## src/rtl/pair_pkg.sv

```systemverilog
// pair_pkg -- shared types and helpers for the pair deserializer.
//   PAIR_WIDTH : default width of each of the x and y fields
//   pair_t     : one assembled {x,y} pair at the default width (x in the upper half)
//   cnt_w()    : width of an occupancy counter that must hold 0..n inclusive
package pair_pkg;
  localparam int PAIR_WIDTH = 8;

  typedef struct packed {
    logic [PAIR_WIDTH-1:0] x;
    logic [PAIR_WIDTH-1:0] y;
  } pair_t;

  function automatic int cnt_w(input int n);
    return $clog2(n) + 1;
  endfunction
endpackage

```

## src/rtl/pair_deserializer_if.sv

```systemverilog
// pair_deserializer_if -- serial-in / pair-out handshake bundle.
//   I_data, I_valid, I_ready : serial bit stream in (valid/ready)
//   O_x, O_y, O_valid, O_ready : assembled pair out (valid/ready)
//   master : the side that sends bits and consumes pairs
//   slave  : the deserializer itself
interface pair_deserializer_if
  import pair_pkg::*;
#(
  parameter int WIDTH = PAIR_WIDTH
);
  logic             I_data;
  logic             I_valid;
  logic             I_ready;
  logic [WIDTH-1:0] O_x;
  logic [WIDTH-1:0] O_y;
  logic             O_valid;
  logic             O_ready;

  modport master (
    output I_data, I_valid, O_ready,
    input  I_ready, O_x, O_y, O_valid
  );

  modport slave (
    input  I_data, I_valid, O_ready,
    output I_ready, O_x, O_y, O_valid
  );
endinterface

```

## src/rtl/pair_fifo.sv

```systemverilog
// pair_fifo -- DEPTH-entry FIFO of W-bit words with registered full/empty.
//   clk, rst : clock, async active-high reset (clears pointers and occupancy)
//   push     : write wr_data (ignored while full)
//   pop      : drop the head entry (ignored while empty)
//   rd_data  : head entry, valid only while !empty
//   full     : DEPTH entries held
//   empty    : no entries held
module pair_fifo
  import pair_pkg::*;
#(
  parameter int W     = 16,
  parameter int DEPTH = 2
) (
  input  logic         clk,
  input  logic         rst,
  input  logic         push,
  input  logic [W-1:0] wr_data,
  input  logic         pop,
  output logic [W-1:0] rd_data,
  output logic         full,
  output logic         empty
);
  localparam int AW = $clog2(DEPTH);
  localparam int CW = cnt_w(DEPTH);

  logic [W-1:0]  mem [DEPTH];
  logic [AW-1:0] wr_ptr, rd_ptr;
  logic [CW-1:0] count, count_nxt;
  logic          do_push, do_pop;

  assign do_push = push & ~full;
  assign do_pop  = pop & ~empty;

  always_comb begin
    count_nxt = count;
    case ({do_push, do_pop})
      2'b10:   count_nxt = count + 1'b1;
      2'b01:   count_nxt = count - 1'b1;
      default: count_nxt = count;
    endcase
  end

  // Pointers wrap naturally because DEPTH is a power of two.
  always_ff @(posedge clk or posedge rst) begin
    if (rst) begin
      wr_ptr <= '0;
      rd_ptr <= '0;
      count  <= '0;
      full   <= 1'b0;
      empty  <= 1'b1;
    end else begin
      if (do_push) wr_ptr <= wr_ptr + 1'b1;
      if (do_pop)  rd_ptr <= rd_ptr + 1'b1;
      count <= count_nxt;
      full  <= (count_nxt == CW'(DEPTH));
      empty <= (count_nxt == '0);
    end
  end

  // Storage needs no reset: nothing reads it while empty.
  always_ff @(posedge clk) begin
    if (do_push) mem[wr_ptr] <= wr_data;
  end

  assign rd_data = mem[rd_ptr];
endmodule

```

## src/rtl/pair_deserializer.sv

```systemverilog
// pair_deserializer -- collects 2*WIDTH serial bits (LSB first, x then y)
// into {x,y} pairs and buffers them in a DEPTH-entry FIFO.
//   CLK        : clock
//   ASYNCRESET : async active-high reset; drops partial frame and buffered pairs
//   bus        : pair_deserializer_if.slave (serial in, pair out)
// I_ready depends only on registered FIFO state, never on O_ready.
module pair_deserializer
  import pair_pkg::*;
#(
  parameter int WIDTH = PAIR_WIDTH,
  parameter int DEPTH = 2
) (
  input logic                    CLK,
  input logic                    ASYNCRESET,
  pair_deserializer_if.slave     bus
);
  localparam int FW = 2 * WIDTH;
  localparam int BW = $clog2(FW);

  logic [BW-1:0] bit_cnt;
  logic [FW-2:0] shreg;    // the FW-1 most recent accepted bits
  logic [FW-1:0] frame;    // shreg plus the bit offered this cycle
  logic [FW-1:0] head;
  logic          accept, last, full, empty;

  assign bus.I_ready = ~full;
  assign accept      = bus.I_valid & ~full;
  assign last        = accept && (bit_cnt == BW'(FW - 1));
  // New bits enter at the top, so after FW shifts the first bit sits at bit 0.
  assign frame       = {bus.I_data, shreg};

  always_ff @(posedge CLK or posedge ASYNCRESET) begin
    if (ASYNCRESET) begin
      bit_cnt <= '0;
      shreg   <= '0;
    end else if (accept) begin
      shreg   <= frame[FW-1:1];
      bit_cnt <= last ? '0 : bit_cnt + 1'b1;
    end
  end

  // Push the completed frame in the same cycle its final bit is accepted;
  // stored as {x,y} with x in the upper half.
  pair_fifo #(
    .W     (FW),
    .DEPTH (DEPTH)
  ) pair_fifo_inst0 (
    .clk     (CLK),
    .rst     (ASYNCRESET),
    .push    (last),
    .wr_data ({frame[WIDTH-1:0], frame[FW-1:WIDTH]}),
    .pop     (bus.O_ready),
    .rd_data (head),
    .full    (full),
    .empty   (empty)
  );

  // Zero the fields while empty so stale storage never shows after reset.
  assign bus.O_valid = ~empty;
  assign bus.O_x     = empty ? '0 : head[FW-1:WIDTH];
  assign bus.O_y     = empty ? '0 : head[WIDTH-1:0];
endmodule

```

## src/flat_wrapper.sv

```systemverilog
// flat-port wrapper written by rule: the top's interface ports become plain ports
module pair_deserializer_flat import pair_pkg::*;
#(
  parameter int WIDTH = PAIR_WIDTH,
  parameter int DEPTH = 2
)
  (CLK, ASYNCRESET, bus_I_data, bus_I_valid, bus_O_ready, bus_I_ready, bus_O_x, bus_O_y, bus_O_valid);
  pair_deserializer_if #(.WIDTH(WIDTH)) bus_i ();
  input logic CLK;
  input logic ASYNCRESET;
  input wire logic [$bits(bus_i.I_data)-1:0] bus_I_data;
  input wire logic [$bits(bus_i.I_valid)-1:0] bus_I_valid;
  input wire logic [$bits(bus_i.O_ready)-1:0] bus_O_ready;
  output wire logic [$bits(bus_i.I_ready)-1:0] bus_I_ready;
  output wire logic [$bits(bus_i.O_x)-1:0] bus_O_x;
  output wire logic [$bits(bus_i.O_y)-1:0] bus_O_y;
  output wire logic [$bits(bus_i.O_valid)-1:0] bus_O_valid;
  assign bus_i.I_data = bus_I_data;
  assign bus_i.I_valid = bus_I_valid;
  assign bus_i.O_ready = bus_O_ready;
  assign bus_I_ready = bus_i.I_ready;
  assign bus_O_x = bus_i.O_x;
  assign bus_O_y = bus_i.O_y;
  assign bus_O_valid = bus_i.O_valid;
  pair_deserializer #(.WIDTH(WIDTH), .DEPTH(DEPTH)) u_core (.CLK(CLK), .ASYNCRESET(ASYNCRESET), .bus(bus_i));
endmodule
```

## config.mk

```make
export PLATFORM = asap7
export DESIGN_NAME = pair_deserializer_flat
export DESIGN_NICKNAME = d
export VERILOG_FILES = /design/src/rtl/pair_pkg.sv /design/src/rtl/pair_deserializer_if.sv /design/src/rtl/pair_fifo.sv /design/src/rtl/pair_deserializer.sv /design/src/flat_wrapper.sv
export SDC_FILE = /design/constraint.sdc
export NUM_CORES = 1
export LEC_CHECK = 0
export ABC_AREA = 1
export BUFFER_PORTS_ARGS = -buffer_cell BUFx2_ASAP7_75t_R
export CAP_MARGIN = 40
export CORE_MARGIN = 1
export CORE_UTILIZATION = 30
export CORNER = WC
export CTS_CLUSTER_DIAMETER = 8
export DETAILED_ROUTE_END_ITERATION = 12
export GPL_ROUTABILITY_DRIVEN = 0
export PLACE_DENSITY_LB_ADDON = 0.05
export SETUP_SLACK_MARGIN = 15.0
export SYNTH_ARGS = -nofsm -noshare
export SYNTH_HDL_FRONTEND = slang
export SYNTH_HIERARCHICAL = 1
export SYNTH_MINIMUM_KEEP_SIZE = 0
export SYNTH_SLANG_ARGS = --single-unit
export TNS_END_PERCENT = 1
```

## constraint.sdc

```tcl
# times in ps, capacitances in fF
create_clock -name CLK -period 910 [get_ports CLK]
set_input_delay 45.5 -clock CLK [delete_from_list [all_inputs] [get_ports CLK]]
set_output_delay 45.5 -clock CLK [all_outputs]
set_load 0.5 [all_outputs]
```

==> reports/metrics.cfg, run 1 <==
[floorplanning]
io_pins=23
rows=42
die_w_um=13.5
die_h_um=13.5
core_area_um2=130
initial_core_util_pct=30.6
fp.dieArea_um2=183

[synth]
synth_top_area_share_pct=23.7
syn_area_per_cell_um2=0.135
yosysSeqAreaShare_pct=47.1
synth_warnings=34
ys_seq_elements=57
synth_cell_type_count=27
synth_area_leader_cell=DFFASRHQNx1
synth_area_leaders=DFFASRHQNx1 24%, DFFHQNx1 23%, NOR2x1 11%, AO21x1 6.8%, AO21x2 4.9%
synth_area_um2=39.9
syn_inst=296

[drt]
drt-vias-per-instance=5.44
drtAntennaViolNets=0
vias=2351
drtPass1Iterations=3
drc=0
drt_iter0_drc=51
routedWlPerCell_um=1.50
wl_um=646

[worst_setup_path]
regToRegSetupSlack_ps=394
r2r_end=u_core/pair_fifo_inst0/mem[0][2]
end_kind=output pin
critPathLaunch=u_core/pair_fifo_inst0/rd_ptr
worstSetupPathType=flop to output pin
cp.required_ps=865
reg2regPathDepth=7
reg2reg_from=u_core/pair_fifo_inst0/full
critPathMaxFanout=28
crit_arrival_ps=497
crit_path_start_kind=flop

[hold_path]
min_from=bus_O_ready
hold_path_end=u_core/pair_fifo_inst0/rd_ptr
hp-class=input pin to flop
holdPathStages=3

[power_and_ir_drop]
powerDensity_mw_per_mm2=6330
p_leak_nw=432
finalPower_mw=0.286
ir_worst_vdd_uv=1250

[sta]
worstMarginPinSlew_ps=230
setup_viol=0
timing.final.crit_share_pct=59.6
hold_viol=0
relSlewSlack_pct=28.2
tns_ps=0
max_freq_mhz=1840
holdWs_ps=22.6
clock_skew_ps=5.27
rsz0062_at_grt=no
fin_crit_ps=542
final_max_slew_viol_count=0

[clock_tree]
insertion_delay_ps=89
h-tree-depth=3
numCtsBuffers=9
cts_setup_buffers=0
cts.sinks=57
cts_root_buf=BUFx4
clk_pin_slew_ps=30
clk_path_buf_depth=2
cts_tree=done

[global_route]
grt_pass1_wl_um=1040
use_m2_pct=11.8
gr-total-overflow=0
grt_max_degree=33
busiest_layer=M2
m3_usage_pct=7.62
grt_util_m4_pct=1.63
grt_pass1_vias=2114
grt_usage_pct=4.74

[placed_design]
placed_area_um2=43.4
hpwl_um=423
io_buffers=22

[final_layout]
drive_gt1_share_pct=31.3
antenna_cells=0
final_area_um2=45.3
finalNetCount=348
nFillCells=691
syn_to_final_growth_pct=13.3

[flow_run]
cap_violations=0

[run_status]
status=finished clean

repair_timing:
action / in CTS / in global routing
setup endpoints to repair: 0 / 0
resized for setup: 0 / 0
hold buffers: 4 / 0
hold endpoints to repair: 9 / 0
worst max-delay path, stage by stage, from the launching register on:
cell,delay (ps)
DFFASRHQNx1,124
BUFx2,120
NOR2x1,50
AO21x1,40
AND2x2,31
BUFx2,29
sequential cells by signal, summed over array words and instances, names as in the netlist:
| register | count |
|---|---|
| u_core/bit_cnt | 4 |
| u_core/pair_fifo_inst0/full | 1 |
| u_core/shreg | 15 |
| u_core/pair_fifo_inst0/count | 2 |
| u_core/pair_fifo_inst0/mem | 32 |
| u_core/pair_fifo_inst0/wr_ptr | 1 |
| u_core/pair_fifo_inst0/empty | 1 |
| u_core/pair_fifo_inst0/rd_ptr | 1 |
metrics by stage:
stage | cells | utilization, % | worst slack (ps)
floorplan | 319 | - | 471
global placement | 412 | 33.3 | 403
detailed placement | 412 | 33.3 | 397
CTS | 432 | 34.7 | 358
global route | 432 | 34.7 | 335
finish | 432 | 34.7 | 368
area by class of cell:
type	count	area [µm²]	share of cell area, %
Timing Repair Buffer	28	2.04	4.51
Clock inverter	2	0.146	0.322
Tap cell	84	2.45	5.41
Clock buffer	14	1.41	3.13
Tie cell	25	1.09	2.42
Multi-Input combinational cell	180	17.4	38.5
Sequential cell	57	18.8	41.6
Inverter	42	1.88	4.16
how the worst max path moves through the flow:
stage,cells past startpoint,slack (ps),endpoint
after detailed placement,7,397,u_core/pair_fifo_inst0/mem[0][2]
after global routing,5,335,bus_O_y[7]
after floorplan,9,471,u_core/pair_fifo_inst0/mem[0][12]
final,5,368,bus_O_y[7]
after global placement,7,403,u_core/pair_fifo_inst0/mem[0][8]
after CTS,5,358,bus_O_y[7]
layer usage:
metal,routed length (µm),up-vias
M5,23,0
M6,0,0
M1,-,979
M4,35,23
M7,0,-
M2,316,1282
M3,271,67
synthesized netlist by cell type (all sizes together):
cell type,instances
NOR2,54
AO21,50
INV,42
DFFHQN,32
DFFASRHQN,25
NAND2,25
AND2,18
OA21,16
BUF,15
AOI21,5
XOR2,4
OAI21,3
NAND3,2
TIEHI,2
AND3,1
NOR3,1
XNOR2,1
cell usage in the layout, fill, tap and decap left out, drive strengths merged:
cell,Yosys,final
INV,42,44
OAI21,3,3
BUF,15,42
XOR2,4,4
NAND3,2,2
NOR2,54,54
AO21,50,50
AOI21,5,5
NOR3,1,1
DFFASRHQN,25,25
AND3,1,1
NAND2,25,25
DFFHQN,32,32
OA21,16,16
XNOR2,1,1
AND2,18,18
TIEHI,2,25
where the power goes:
group | internal [mW] | switching (mW) | total (mW)
registers | 0.0982 | 0.0205 | 0.119
clock network | 0.0209 | 0.0212 | 0.0421
logic | 0.0728 | 0.0523 | 0.125
cells by family after synthesis:
logic type / share of synthesized area, %
AO/OA/AOI/OAI: 18.1
XOR/XNOR: 2.01
buffers and inverters: 9.05
flip-flops: 47.1
other: 0.219
AND/OR/NAND/NOR: 23.5
Power figures use the tool's default switching activity.
==> inputs of run 2 (changes only) <==
==> constraint.sdc (replaced) <==
# times in ps, capacitances in fF
create_clock -name CLK -period 538 [get_ports CLK]
set_input_delay 26.9 -clock CLK [delete_from_list [all_inputs] [get_ports CLK]]
set_output_delay 26.9 -clock CLK [all_outputs]
set_load 0.5 [all_outputs]
==> run 2 against run 1 <==
Die area unchanged; cell area grew 2.5%; critical path type is now flop to flop; non-clock buffer count is 7 higher; highest routed layer unchanged; critical endpoint is now u_core/pair_fifo_inst0/mem[0][14]; worst hold slack worse by 18 ps; critical path depth increased by 3; via count shrank 1.4%; clock skew up 0.49 ps; sequential power up 68%.
==> reports/metrics.cfg, run 2 (same netlist as run 1, synthesis figures left out) <==
[clock_tree]
h-tree-depth=3  ; unchanged
clk_pin_slew_ps=29  ; was 30 ps
cts_tree=done  ; unchanged
cts_resized=0  ; unchanged
numCtsBuffers=9  ; unchanged
clk_path_buf_depth=2  ; unchanged
insertion_delay_ps=88  ; was 89 ps
cts.sinks=57  ; unchanged
cts_setup_buffers=0  ; unchanged
cts_root_buf=BUFx4  ; unchanged

[worst_setup_path]
critPathMaxFanout=20  ; was 28
crit_end=u_core/pair_fifo_inst0/mem[0][14]  ; was bus_O_y[7]
regToRegSetupSlack_ps=69  ; was 394 ps
end_kind=flop  ; was output pin
crit_arrival_ps=552  ; was 497 ps
r2r_end=u_core/pair_fifo_inst0/mem[0][14]  ; was u_core/pair_fifo_inst0/mem[0][2]
reg2regPathDepth=8  ; was 7
worstSetupPathType=flop to flop  ; was flop to output pin
crit_path_start_kind=flop  ; unchanged
reg2reg_from=u_core/pair_fifo_inst0/full  ; unchanged
critPathLaunch=u_core/pair_fifo_inst0/full  ; was u_core/pair_fifo_inst0/rd_ptr
cp.required_ps=620  ; was 865 ps

[placed_design]
post-place-cells=419  ; was 412
hpwl_um=464  ; was 423 µm
pre_cts_slack_ps=71.5  ; was 397 ps
io_buffers=22  ; unchanged

[final_layout]
final_cell_mix=52 x NOR2x1, 40 x INVx1, 35 x BUFx2, 32 x DFFHQNx1, 31 x AO21x1  ; was 52 x NOR2x1, 40 x INVx1, 32 x DFFHQNx1, 31 x AO21x1, 30 x BUFx2
syn_to_final_growth_pct=16.1  ; was 13.3%
finalNetCount=355  ; was 348
instances_no_fill=439  ; was 432
layout_commonest_cell=NOR2x1  ; unchanged
post-route-util_pct=35.6  ; was 34.7%
drive_gt1_share_pct=32.7  ; was 31.3%
nFillCells=686  ; was 691
regMostFlops=u_core/pair_fifo_inst0/mem  ; unchanged
antenna_cells=0  ; unchanged
largest_reg_flops=32  ; unchanged
reg_top3=u_core/pair_fifo_inst0/mem (32), u_core/shreg (15), u_core/bit_cnt (4)  ; unchanged

[floorplanning]
die_h_um=13.5  ; unchanged
die_w_um=13.5  ; unchanged
io_pins=23  ; unchanged
initial_core_util_pct=30.6  ; unchanged
core_area_um2=130  ; unchanged
rows=42  ; unchanged
fp.dieArea_um2=183  ; unchanged

[sta]
worstMarginPinSlew_ps=217  ; was 230 ps
max_freq_mhz=2130
final_max_slew_viol_count=0  ; unchanged
timing.final.crit_share_pct=87.2
tns_ps=0  ; unchanged
timing.final.ws_setup_ps=68.8  ; was 368 ps
fin_crit_ps=469
rsz0062_at_grt=no  ; unchanged
relSlewSlack_pct=32.3  ; was 28.2%
hold_viol=0  ; unchanged
clock_skew_ps=5.75  ; was 5.27 ps
setup_viol=0  ; unchanged

[drt]
drtPass1Iterations=4  ; was 3
drt-vias-per-instance=5.28  ; was 5.44
drtAntennaViolNets=0  ; unchanged
drc=0  ; unchanged
vias=2317  ; was 2,351
routedWlPerCell_um=1.48  ; was 1.50 µm
drt_iter0_drc=31  ; was 51
wl_um=651  ; was 646 µm

[power_and_ir_drop]
ir_worst_vdd_uv=2220  ; was 1250 µV
finalPower_mw=0.502  ; was 0.286 mW
p_leak_nw=463  ; was 432 nW
powerDensity_mw_per_mm2=10800  ; was 6330 mW/mm²

[run_status]
status=finished clean  ; unchanged

[global_route]
gr-total-overflow=0  ; unchanged
grt_pass1_vias=2226  ; was 2,114
grt_max_degree=31  ; was 33
grt_pass1_wl_um=1080  ; was 1040 µm
grt_usage_pct=4.80  ; was 4.74%

[flow_run]
cap_violations=0  ; unchanged

[hold_path]
hp-class=input pin to flop  ; unchanged

==> run 2: worst min-delay path by stage <==
stage | to | cells past startpoint | startpoint | slack, ps
6_report | u_core/pair_fifo_inst0/rd_ptr | 3 | bus_O_ready | 5
5_1_grt | u_core/shreg[14] | 3 | bus_I_data | 0.5
4_1_cts | u_core/shreg[14] | 3 | bus_I_data | 2
3_5_place_dp | u_core/pair_fifo_inst0/count[0] | 2 | ASYNCRESET | 57
3_3_place_gp | u_core/pair_fifo_inst0/count[0] | 2 | ASYNCRESET | 58
2_1_floorplan | u_core/pair_fifo_inst0/count[0] | 1 | ASYNCRESET | 19
==> run 2: critical path, cell delays in order, from the launching register on <==
cell and delay, ps:
DFFASRHQNx1 110, INVx1 32, NOR2x1 32, AND3x1 66, NAND2x2 38, NOR2x2 57, BUFx6f 60, NOR2x1 23
AO21x2 39
==> run 2: area by class of cell <==
class                      count  area, µm²  area share (%)
clock buffer                  16       1.95            4.21
tap                           84       2.45            5.28
sequential                    57       18.8            40.6
timing repair buffer          35       2.77            5.97
tie                           25       1.09            2.36
multi-input combinational    180       17.4            37.6
inverter                      42       1.88            4.06
==> run 2: layer usage <==
metal  vias up  routed length (µm)  track usage (%)  share of wire, %
M7           -                   0                0                 0
M6           0                   0                0                 0
M5           0                  21             2.24               3.2
M4          23                  30             1.57               4.6
M3          53                 296             8.84                45
M2        1248                 302             11.1                46
M1         993                   -                -                 -
==> run 2: power breakdown <==
part / internal, mW / switching [mW]
Clock: 0.0519 / 0.0350
Combinational: 0.125 / 0.0904
Sequential: 0.166 / 0.0333
Total: 0.343 / 0.159
==> run 2: timing repair <==
action / 4_1_cts / 5_1_grt
hold buffers: 4 / 0
setup endpoints to repair: 0 / 0
hold endpoints to repair: 16 / 0
==> run 2: per-stage QoR <==
stage | hold WS, ps | cell area (µm²)
after floorplan | 18.9 | 40.9
after global placement | 58.0 | 44.1
after detailed placement | 56.9 | 44.1
after CTS | 1.51 | 46.4
after global routing | 0.453 | 46.4
final | 4.90 | 46.4
==> inputs of run 3 (changes only) <==
--- a/config.mk
+++ b/config.mk
@@ -7,15 +7,15 @@
 export LEC_CHECK = 0
 export ABC_AREA = 1
 export BUFFER_PORTS_ARGS = -buffer_cell BUFx2_ASAP7_75t_R
-export CAP_MARGIN = 40
 export CORE_MARGIN = 1
-export CORE_UTILIZATION = 30
+export CORE_UTILIZATION = 50
 export CORNER = WC
 export CTS_CLUSTER_DIAMETER = 8
 export DETAILED_ROUTE_END_ITERATION = 12
 export GPL_ROUTABILITY_DRIVEN = 0
 export PLACE_DENSITY_LB_ADDON = 0.05
 export SETUP_SLACK_MARGIN = 15.0
+export SKIP_CTS_REPAIR_TIMING = 1
 export SYNTH_ARGS = -nofsm -noshare
 export SYNTH_HDL_FRONTEND = slang
 export SYNTH_HIERARCHICAL = 1
==> run 3 against run 2 <==
Critical endpoint is now u_core/pair_fifo_inst0/mem[0][5]; power shrank 4.5%; core utilization grew 23 points; routed wire length shrank 11%.
==> reports/metrics.cfg, run 3 (same netlist as run 1, synthesis figures left out) <==
[worst_setup_path]
cp.required_ps=606  ; was 620 ps
reg2regPathDepth=8  ; unchanged
r2r_end=u_core/pair_fifo_inst0/mem[0][5]  ; was u_core/pair_fifo_inst0/mem[0][14]
critPathMaxFanout=24  ; was 20
cpLargestDelayFamily=simple AND/OR/NAND/NOR gates  ; unchanged
reg2reg_from=u_core/pair_fifo_inst0/full  ; unchanged
crit_path_start_kind=flop  ; unchanged
crit_arrival_ps=556  ; was 552 ps
cp_num_cells=8  ; unchanged
slowest_stage=DFFASRHQNx1  ; unchanged
crit_buf_inv=2  ; unchanged
worstSetupPathType=flop to flop  ; unchanged
end_kind=flop  ; unchanged
cp_common_cell=NOR2x1  ; unchanged
path_cells=INVx1 > NOR2x1 > AND3x1 > NAND2x2 > NOR2x2 > BUFx6f > NOR2x1 > AO21x2  ; unchanged
regToRegSetupSlack_ps=50  ; was 69 ps
critPathLaunch=u_core/pair_fifo_inst0/full  ; unchanged
crit_end=u_core/pair_fifo_inst0/mem[0][5]  ; was u_core/pair_fifo_inst0/mem[0][14]
max_stage_delay_ps=121  ; was 110 ps

[sta]
tns_ps=0  ; unchanged
relSlewSlack_pct=33.5  ; was 32.3%
fin_crit_ps=488  ; was 469 ps
max_freq_mhz=2050  ; was 2130 MHz
setup_viol=0  ; unchanged
worstMarginPinSlew_ps=213  ; was 217 ps
final_max_slew_viol_count=0  ; unchanged
clock_skew_ps=8.59  ; was 5.75 ps
timing.final.crit_share_pct=90.7  ; was 87.2%
hold_viol=0  ; unchanged
rsz0062_at_grt=no  ; unchanged

[run_status]
status=finished clean  ; unchanged

[power_and_ir_drop]
p_int_mw=0.321  ; was 0.343 mW
clock_power_share_pct=13.3  ; was 17.3%
powerDensity_mw_per_mm2=10600  ; was 10,800 mW/mm²
ir_worst_vdd_uv=2330  ; was 2220 µV
switching_power_mw=0.158  ; was 0.159 mW
power_switching_share_pct=33.0  ; was 31.6%
p_leak_nw=448  ; was 463 nW
comb_power_share_pct=44.4  ; was 42.9%
seq_power_share_pct=42.3  ; was 39.8%

[floorplanning]
die_w_um=10.9  ; was 13.5 µm
die_h_um=10.9  ; was 13.5 µm
initial_core_util_pct=51.9  ; was 30.6%
io_pins=23  ; unchanged
fp.dieArea_um2=120  ; was 183 µm²
rows=32  ; was 42
core_area_um2=77.0  ; was 130 µm²

[drt]
drt_iter0_drc=24  ; was 31
routedWlPerCell_um=1.38  ; was 1.48 µm
drtAntennaViolNets=0  ; unchanged
wl_um=581  ; was 651 µm
drc=0  ; unchanged
vias=2343  ; was 2,317
drt-vias-per-instance=5.55  ; was 5.28
drtPass1Iterations=4  ; unchanged

[final_layout]
final_cell_mix=52 x NOR2x1, 47 x BUFx2, 40 x INVx1, 32 x DFFHQNx1, 31 x AO21x1  ; was 52 x NOR2x1, 40 x INVx1, 35 x BUFx2, 32 x DFFHQNx1, 31 x AO21x1
regMostFlops=u_core/pair_fifo_inst0/mem  ; unchanged
reg_top3=u_core/pair_fifo_inst0/mem (32), u_core/shreg (15), u_core/bit_cnt (4)  ; unchanged
layout_commonest_cell=NOR2x1  ; unchanged
syn_to_final_growth_pct=13.8  ; was 16.1%
antenna_cells=0  ; unchanged
largest_reg_flops=32  ; unchanged
drive_gt1_share_pct=33.2  ; was 32.7%
post-route-util_pct=59.0  ; was 35.6%
finalNetCount=358  ; was 355

[clock_tree]
cts_tree=done  ; unchanged
h-tree-depth=3  ; unchanged
cts_root_buf=BUFx2  ; was BUFx4
clk_pin_slew_ps=46  ; was 29 ps
cts.sinks=57  ; unchanged
numCtsBuffers=9  ; unchanged
clk_path_buf_depth=2  ; unchanged
insertion_delay_ps=89  ; was 88 ps

[placed_design]
io_buffers=22  ; unchanged
hpwl_um=403  ; was 464 µm

[global_route]
grt_max_degree=33  ; was 31
gr-total-overflow=0  ; unchanged
grt_pass1_wl_um=991  ; was 1080 µm
grt_usage_pct=6.34  ; was 4.80%
grt_pass1_vias=2179  ; was 2,226

[flow_run]
cap_violations=0  ; unchanged

[hold_path]
hp-class=input pin to flop  ; unchanged

run 3: power groups by stage:
stage	logic [mW]	clock network [mW]	registers [mW]
5_1_grt	0.227	0.0684	0.206
4_1_cts	0.214	0.0649	0.203
3_5_place_dp	0.213	0	0.207
6_report	0.213	0.0640	0.203
2_1_floorplan	0.181	0	0.200
3_3_place_gp	0.212	0	0.207
run 3: worst min-delay path by stage:
stage / cells past startpoint / slack, ps / from / end
detailed placement: 2 / 50 / ASYNCRESET / u_core/shreg[9]
CTS: 2 / -57 / ASYNCRESET / u_core/shreg[11]
global route: 5 / 17 / bus_I_valid / u_core/bit_cnt[2]
finish: 5 / 23 / bus_I_valid / u_core/bit_cnt[2]
global placement: 2 / 50 / ASYNCRESET / u_core/shreg[9]
floorplan: 1 / 19 / ASYNCRESET / u_core/pair_fifo_inst0/count[0]
run 3: worst min-delay path, stage by stage:
cell	delay, ps
BUFx2	19
BUFx2	31
BUFx2	28
AO21x1	26
OAI21x1	11
run 3: final cells by class:
type | count | area [µm²]
fillers | 457 | 31.6
flip-flops and latches | 57 | 18.8
multi-input cells | 180 | 17.4
repair buffers | 38 | 2.96
inverters | 42 | 1.88
well taps | 64 | 1.87
clock buffers | 14 | 1.25
tie cells | 25 | 1.09
clock inverters | 2 | 0.146
run 3: per-layer routing:
metal | wire length [µm] | global-route usage, % | vias up
M1 | - | - | 999
M2 | 265 | 15.6 | 1242
M3 | 260 | 11.4 | 85
M4 | 43 | 2.06 | 17
M5 | 12 | 2.17 | 0
M6 | 0 | 0 | 0
M7 | 0 | 0 | -
run 3: stage by stage:
| step | cell area, µm² | hold WS [ps] | setup WS, ps | cells | power [mW] |
|---|---|---|---|---|---|
| 4_1_cts | 44.7 | -57.4 | 55.2 | 412 | 0.482 |
| 5_1_grt | 45.4 | 16.6 | 35.1 | 422 | 0.501 |
| 6_report | 45.4 | 23.1 | 50.0 | 422 | 0.479 |
| 3_5_place_dp | 43.3 | 50.2 | 61.2 | 396 | 0.420 |
| 2_1_floorplan | 40.9 | 18.9 | 98.8 | 319 | 0.380 |
| 3_3_place_gp | 43.3 | 50.2 | 68.3 | 396 | 0.419 |
